`src/rtl/if_stage.sv`:
```
// rtl/if_stage.sv - instruction fetch stage with request pacing, response buffer and redirect handling
//
// Purpose: owns the PC, issues in-order fetch requests to instruction memory,
// buffers returned words in a small FIFO and hands {inst, inst_addr} to decode.
// Redirects from exe flush the buffer and mark all in-flight fetches for discard.
//
// Ports:
//   clk, rst_n          clock (rising edge), asynchronous active-low reset
//   imem_req_*          fetch request: valid/ready handshake, 64-bit word-aligned address
//   imem_resp_*         fetch response: valid + 32-bit word, in request order
//   redirect_valid/pc   taken branch/jump target from exe
//   id_valid/id_ready   decode handshake; inst/inst_addr are the buffer head
module if_stage #(
  parameter logic [63:0] PC_RESET   = 64'h8000_0000,
  parameter int          FIFO_DEPTH = 2
) (
  input  logic        clk,
  input  logic        rst_n,
  output logic        imem_req_valid,
  input  logic        imem_req_ready,
  output logic [63:0] imem_req_addr,
  input  logic        imem_resp_valid,
  input  logic [31:0] imem_resp_data,
  input  logic        redirect_valid,
  input  logic [63:0] redirect_pc,
  output logic        id_valid,
  input  logic        id_ready,
  output logic [31:0] inst,
  output logic [63:0] inst_addr
);

  localparam int          CW      = $clog2(FIFO_DEPTH + 1);
  localparam int          PW      = (FIFO_DEPTH > 1) ? $clog2(FIFO_DEPTH) : 1;
  localparam logic [CW-1:0] DEPTH_C = CW'(FIFO_DEPTH);
  localparam logic [31:0] NOP     = 32'h0000_0013;

  function automatic logic [PW-1:0] ptr_inc(input logic [PW-1:0] p);
    if (p == PW'(FIFO_DEPTH - 1)) return '0;
    return p + PW'(1);
  endfunction

  logic [63:0]   pc_q, pc_d;
  logic          pend_q, pend_d;
  logic [63:0]   pend_addr_q, pend_addr_d;
  logic          stale_q, stale_d;
  logic [CW-1:0] live_q, live_d;
  logic [CW-1:0] drop_q, drop_d;

  // Addresses of accepted requests, in issue order; popped by every response.
  logic [63:0]   tag_addr_q [FIFO_DEPTH];
  logic [63:0]   tag_addr_d [FIFO_DEPTH];
  logic [PW-1:0] tag_wr_q, tag_wr_d, tag_rd_q, tag_rd_d;

  logic [31:0]   fifo_data_q [FIFO_DEPTH];
  logic [31:0]   fifo_data_d [FIFO_DEPTH];
  logic [63:0]   fifo_addr_q [FIFO_DEPTH];
  logic [63:0]   fifo_addr_d [FIFO_DEPTH];
  logic [PW-1:0] fifo_wr_q, fifo_wr_d, fifo_rd_q, fifo_rd_d;
  logic [CW-1:0] fifo_cnt_q, fifo_cnt_d;

  logic [CW-1:0] occ;
  logic          accept, resp_drop, resp_live, fifo_empty, pop;

  assign occ        = fifo_cnt_q + live_q + drop_q;
  // Gated by rst_n so the request line is quiet while reset is held.
  assign imem_req_valid = rst_n & ((occ < DEPTH_C) | pend_q);
  // A stalled request keeps its original address even across a redirect.
  assign imem_req_addr  = pend_q ? pend_addr_q : pc_q;
  assign accept     = imem_req_valid & imem_req_ready;
  // Discards always belong to the oldest in-flight fetches, so they are consumed first.
  assign resp_drop  = imem_resp_valid & (drop_q != '0);
  assign resp_live  = imem_resp_valid & (drop_q == '0) & (live_q != '0);
  assign fifo_empty = (fifo_cnt_q == '0);
  assign id_valid   = ~fifo_empty & ~redirect_valid;
  assign pop        = id_valid & id_ready;
  assign inst       = fifo_empty ? NOP   : fifo_data_q[fifo_rd_q];
  assign inst_addr  = fifo_empty ? '0    : fifo_addr_q[fifo_rd_q];

  always_comb begin
    pc_d        = pc_q;
    pend_d      = pend_q;
    pend_addr_d = pend_addr_q;
    stale_d     = stale_q;
    live_d      = live_q;
    drop_d      = drop_q;
    tag_addr_d  = tag_addr_q;
    tag_wr_d    = tag_wr_q;
    tag_rd_d    = tag_rd_q;
    fifo_data_d = fifo_data_q;
    fifo_addr_d = fifo_addr_q;
    fifo_wr_d   = fifo_wr_q;
    fifo_rd_d   = fifo_rd_q;
    fifo_cnt_d  = fifo_cnt_q;

    if (accept) begin
      tag_addr_d[tag_wr_q] = imem_req_addr;
      tag_wr_d = ptr_inc(tag_wr_q);
      pend_d   = 1'b0;
      if (stale_q) begin
        // The held pre-redirect request goes out; pc already points at the new target.
        drop_d  = drop_d + CW'(1);
        stale_d = 1'b0;
      end else begin
        live_d = live_d + CW'(1);
        pc_d   = pc_q + 64'd4;
      end
    end else if (imem_req_valid) begin
      pend_d      = 1'b1;
      pend_addr_d = imem_req_addr;
    end

    if (resp_drop | resp_live) tag_rd_d = ptr_inc(tag_rd_q);
    if (resp_drop) drop_d = drop_d - CW'(1);
    if (resp_live) begin
      live_d = live_d - CW'(1);
      fifo_data_d[fifo_wr_q] = imem_resp_data;
      fifo_addr_d[fifo_wr_q] = tag_addr_q[tag_rd_q];
      fifo_wr_d  = ptr_inc(fifo_wr_q);
      fifo_cnt_d = fifo_cnt_d + CW'(1);
    end
    if (pop) begin
      fifo_rd_d  = ptr_inc(fifo_rd_q);
      fifo_cnt_d = fifo_cnt_d - CW'(1);
    end

    if (redirect_valid) begin
      // Everything still in flight, including this cycle's accept, becomes a discard.
      drop_d     = drop_d + live_d;
      live_d     = '0;
      fifo_cnt_d = '0;
      fifo_wr_d  = '0;
      fifo_rd_d  = '0;
      pc_d       = redirect_pc & ~64'h3;
      if (imem_req_valid & ~imem_req_ready) stale_d = 1'b1;
    end
  end

  always_ff @(posedge clk or negedge rst_n) begin
    if (!rst_n) begin
      pc_q        <= PC_RESET;
      pend_q      <= 1'b0;
      pend_addr_q <= '0;
      stale_q     <= 1'b0;
      live_q      <= '0;
      drop_q      <= '0;
      tag_wr_q    <= '0;
      tag_rd_q    <= '0;
      fifo_wr_q   <= '0;
      fifo_rd_q   <= '0;
      fifo_cnt_q  <= '0;
      for (int i = 0; i < FIFO_DEPTH; i++) begin
        tag_addr_q[i]  <= '0;
        fifo_data_q[i] <= '0;
        fifo_addr_q[i] <= '0;
      end
    end else begin
      pc_q        <= pc_d;
      pend_q      <= pend_d;
      pend_addr_q <= pend_addr_d;
      stale_q     <= stale_d;
      live_q      <= live_d;
      drop_q      <= drop_d;
      tag_wr_q    <= tag_wr_d;
      tag_rd_q    <= tag_rd_d;
      fifo_wr_q   <= fifo_wr_d;
      fifo_rd_q   <= fifo_rd_d;
      fifo_cnt_q  <= fifo_cnt_d;
      tag_addr_q  <= tag_addr_d;
      fifo_data_q <= fifo_data_d;
      fifo_addr_q <= fifo_addr_d;
    end
  end

endmodule
```
`config.mk`:
```
export PLATFORM = ihp-sg13g2
export DESIGN_NAME = if_stage
export DESIGN_NICKNAME = d
export VERILOG_FILES = /design/src/rtl/if_stage.sv
export SDC_FILE = /design/constraint.sdc
export NUM_CORES = 1
export LEC_CHECK = 0
export ABC_AREA = 1
export BUFFER_PORTS_ARGS = -buffer_cell sg13g2_buf_2
export CAP_MARGIN = 20
export CORE_MARGIN = 25
export CORE_UTILIZATION = 35
export DETAILED_ROUTE_END_ITERATION = 6
export GPL_ROUTABILITY_DRIVEN = 0
export PLACE_DENSITY = 0.56
export SLEW_MARGIN = 20
export SYNTH_ARGS = -nofsm -noshare
export SYNTH_HDL_FRONTEND = slang
export SYNTH_SLANG_ARGS = --single-unit
```
`constraint.sdc`:
```
create_clock -name clk -period 2.4 [get_ports clk]
set_input_delay 0.12 -clock clk [delete_from_list [all_inputs] [get_ports clk]]
set_output_delay 0.12 -clock clk [all_outputs]
set_load 0.02 [all_outputs]
```
# After elaboration in Yosys (flattened, before gate mapping)
# Cells that the tools add are included.
[word_totals]
ff_bits = 460
output_inout_bits = 162
word_cells = 129
[classes]
addsub = 14
magnitude_cmp = 7
eq_ne = 1
mux = 60
bitwise = 18
reduce_logical = 12
[op_table]
columns = ["cell", "n"]
rows = [
  ["$mux W64", 13],
  ["$bwmux W128", 2],
  ["$mux W32", 5],
  ["$demux W64 S1", 2],
  ["$add A64 B3 Y64 const B", 1],
  ["$bwmux W64", 1],
  ["$demux W32 S1", 1],
  ["$mux W1", 25],
  ["$mux W2", 11],
  ["$reduce_bool A2 Y1", 6],
  ["$and A1 B1 Y1", 8],
  ["$ge A2 B2 Y1 const B", 4],
  ["$not A1 Y2", 4],
  ["$add A2 B1 Y2 const B", 3],
  ["$add A2 B2 Y2", 3],
  ["$sub A2 B1 Y2 const B", 3],
  ["$add A1 B1 Y1 const B", 4],
  ["$logic_not A2 Y1", 2],
  ["$lt A2 B1 Y1 const B", 2],
  ["$not A1 Y1", 4],
  ["$reduce_and A2 Y1", 2],
  ["$logic_and A1 B1 Y1", 2],
  ["$lt A2 B2 Y1 const B", 1],
  ["$ne A2 B2 Y1 const B", 1],
  ["$or A1 B1 Y1", 2],
]

# Logic depth before layout (Yosys ltp)
[depth]
depth_word = 11
mapped_depth = 19
ltp_nobuf = 16

# Least setup slack after synthesis
# No wires, ideal clock.
[synth_timing]
path_type = "reg2reg"
from = "register pc_q[4]"
to = "register pc_q[59]"
setup_ns = 0.119
t_arrival_ns = 1.672
path_slack_ns = 0.609
path_stages_with_launch = 16
path_buffers = 3
cell_sequence = "dfrbpq_1 inv_8 nor3_2 nand4_1 buf_4 nor3_2 nand4_1 buf_4 nor3_2 nand4_1 buf_1 nor3_2 inv_1 o21ai_1 nand2_1 nand3_1"
[synth_between]
elab_chain_cells = 4
[synth_rtl]
columns = ["item", "line_no", "rtl"]
rows = [
  ["start, declared", "42", "logic [63:0] pc_q, pc_d;"],
  ["start signal, assigned", "157", "pc_q <= pc_d;"],
  ["$add A64 B3 Y64", "105", "pc_d = pc_q + 64'd4;"],
  ["$mux W64", "99", "if (stale_q) begin"],
  ["$mux W64", "95", "if (accept) begin"],
  ["$mux W64", "126", "if (redirect_valid) begin"],
]
# Every way passes these cells. The select of a mux whose other input is x is not followed.
# A chain may end at the register's enable or synchronous reset.

# Final worst setup path
[layout_timing]
from = "register pc_q[3]"
to = "register pc_q[59]"
# The elaborated chain is that of the path after synthesis.

==> reports/qor.csv <==
metric,value,unit
io_pins,264,
io_buffers,261,
synth_seq_area_share,54.7,%
p_leak,4520,nW
wl,93200,um
ys_types,34,
clk_pin_slew,0.02,ns
drv_fanout,1,
die-area,0.154,sq mm
start_util,35.3,%
nFillCells,7039,
n_tap_cell,0,
period_needed,2.19,ns
r2r-start,pc_q[3],
fp.dieH,392,um
endpoint,pc_q[59],
grt_pass1_vias,19100,
fin_nets,3060,
r2r_end,pc_q[59],
grt_pass1_wl,138000,um
antenna_found_initial,0,
drc,0,
critPathLaunch,pc_q[3],
cts_tree,done,
fin_tns_setup,0,ns
drive_above_1_share,13.5,%
drtIter0Drc,984,
clockBufferDepth,3,
coreArea,0.116,sq mm
via_per_inst,6.16,
rsz0062_at_grt,false,
finalPower,0.0286,W
clock-root-buffer,buf_16,
cap_violations,0,
overflow,0,
grt_max_degree,17,
dr_total_vias,18200,
cp-end-kind,flip-flop,
worstHoldPathType,input port to flip-flop,
grtUsageTotal,7.71,%
syn-num-nets,2578,
worstRegToRegCells,12,
max_slew_margin,82.2,%
dpl.hpwl,74200,um
clock_latency,0.33,ns
setup_viol,0,
critical_path_class,flip-flop to flip-flop,
fmax,0.456,GHz
synthCells,2476,
avgSynthCellArea,16.6,sq um
vdd_drop_max,0.00837,V
hold_ws,0.0635,ns
wl_per_cell,31.5,um
post-cts-setup-buffers,0,
status,"complete, but fails checks",
yosysWarnings,1,
detail-route-antenna-nets,0,
fin_util,42.0,%
timing.final.crit_share,91.4,%
cts.sinks,458,
cp-start-kind,flip-flop,
hold_viol,0,
antenna_cells,0,
worst_pin_slew,0.447,ns
worstPathRequired,2.62,ns
cts_buffers,75,
r2r_setup_slack,0.21,ns
final_max_slew_viol_count,0,
synth.cell_area,0.0410,sq mm
ys_ff_latch,458,
p_per_area,586,mW/mm^2
violations,fanout limit,
drt_pass1_iterations,5,
fp.dieW,392,um
rows,90,
fin_skew,0.0156,ns
path_max_fanout,5,
crit_arrival,2.41,ns
area_growth,19.0,%
htree_levels,4,
==> area by class of cell <==
cell class | instances | area (sq um) | share of cell area [%]
repair buffers | 652 | 6100 | 12.5
flip-flops and latches | 458 | 22400 | 45.9
inverters | 297 | 1630 | 3.35
clock buffers | 82 | 3720 | 7.62
multi-input cells | 1474 | 14900 | 30.6
==> report_power, final <==
part           switching (W)  internal (W)
Sequential          0.000791        0.0135
Combinational        0.00431       0.00270
Clock                0.00242       0.00496
==> stage by stage <==
step	cells	worst slack, ns	area [sq um]
2_1_floorplan	2476	0.609	41000
3_3_place_gp	2798	0.206	43800
3_5_place_dp	2798	0.192	43800
4_1_cts	2962	0.122	48800
5_1_grt	2963	0.0333	48800
6_report	2963	0.207	48800
==> metal layers <==
metal / track usage (%) / wire length (um) / vias up
Metal5: 0 / 28 / -
Metal4: 0.0381 / 1710 / 2
Metal3: 14.0 / 46000 / 265
Metal2: 17.1 / 45500 / 8526
Metal1: - / - / 9450
==> timing repair <==
| action | 4_1_cts | 5_1_grt |
|---|---|---|
| hold endpoints to repair | 114 | 1 |
| hold buffers | 82 | 1 |
| gates resized for setup | 0 | 2 |
| setup endpoints to repair | 0 | 8 |
==> sequential cells by signal, summed over array words and instances, names as in the netlist, 2 cells and up <==
register     count
fifo_addr_q    128
tag_addr_q     128
fifo_data_q     64
pend_addr_q     64
pc_q            62
drop_q           2
fifo_cnt_q       2
live_q           2
==> how the worst min path moves through the flow <==
stage	startpoint	end	slack, ns	cells after the start
2_1_floorplan	rst_n	pend_q	0.19	1
3_3_place_gp	pend_addr_q[0]	pend_addr_q[0]	0.27	2
3_5_place_dp	pend_addr_q[1]	pend_addr_q[1]	0.27	2
4_1_cts	redirect_pc[23]	pc_q[23]	0.001	3
5_1_grt	redirect_pc[52]	pc_q[52]	0.0002	4
6_report	redirect_pc[6]	pc_q[6]	0.06	5
==> worst max-delay path, cell delays in order, from the launching register on <==
cell and delay (ns):
dfrbpq_1 0.21, nand2_2 0.09, nor3_2 0.11, nand4_1 0.17, nor3_2 0.18, nand4_1 0.18
nor3_2 0.29, nand4_1 0.36, nor3_2 0.19, inv_1 0.10, o21ai_1 0.10, nand2_1 0.07
nand3_1 0.04
==> synth_stat cells <==
master / count / area share (%)
a21o_1: 8 / 0.25
a21oi_1: 152 / 3.4
a221oi_1: 64 / 2.3
a22oi_1: 30 / 0.79
and2_1: 2 / 0.044
buf_1: 228 / 4.0
buf_16: 2 / 0.22
buf_2: 5 / 0.11
buf_4: 4 / 0.14
buf_8: 7 / 0.40
dfrbpq_1: 458 / 55
dlygate4sd2_1: 1 / 0.035
inv_1: 293 / 3.9
inv_2: 3 / 0.053
inv_8: 1 / 0.044
mux2_1: 190 / 8.4
mux2_2: 1 / 0.049
nand2_1: 325 / 5.7
nand2_2: 7 / 0.19
nand2b_1: 14 / 0.31
nand3_1: 55 / 1.2
nand3b_1: 5 / 0.15
nand4_1: 13 / 0.34
nor2_1: 210 / 3.7
nor2_2: 2 / 0.053
nor2b_1: 5 / 0.11
nor2b_2: 1 / 0.031
nor3_1: 19 / 0.42
nor3_2: 9 / 0.36
nor4_1: 7 / 0.19
nor4_2: 1 / 0.053
o21ai_1: 314 / 6.9
xnor2_1: 38 / 1.3
xor2_1: 2 / 0.071
==> cell usage in the layout, fill, tap and decap left out, types with 13 or more instances in the layout <==
cell,n
a221oi_1,64
dfrbpq_1,458
dlygate4sd3_1,83
nand4_1,13
nand2_1,325
buf_16,82
o21ai_1,314
xnor2_1,38
nand3_1,55
a22oi_1,30
buf_1,276
a21oi_1,152
nand2b_1,14
mux2_1,190
inv_1,293
nor3_1,19
buf_2,282
nor2_1,210
==> cells by family after synthesis <==
family	after synthesis	synth area share, %
AND/OR/NAND/NOR	675	12.9
AO/OA/AOI/OAI	568	13.6
buffers and inverters	544	8.93
flip-flops	458	54.7
multiplexers	191	8.45
XOR/XNOR	40	1.41
(Power assumes the default switching activity.)
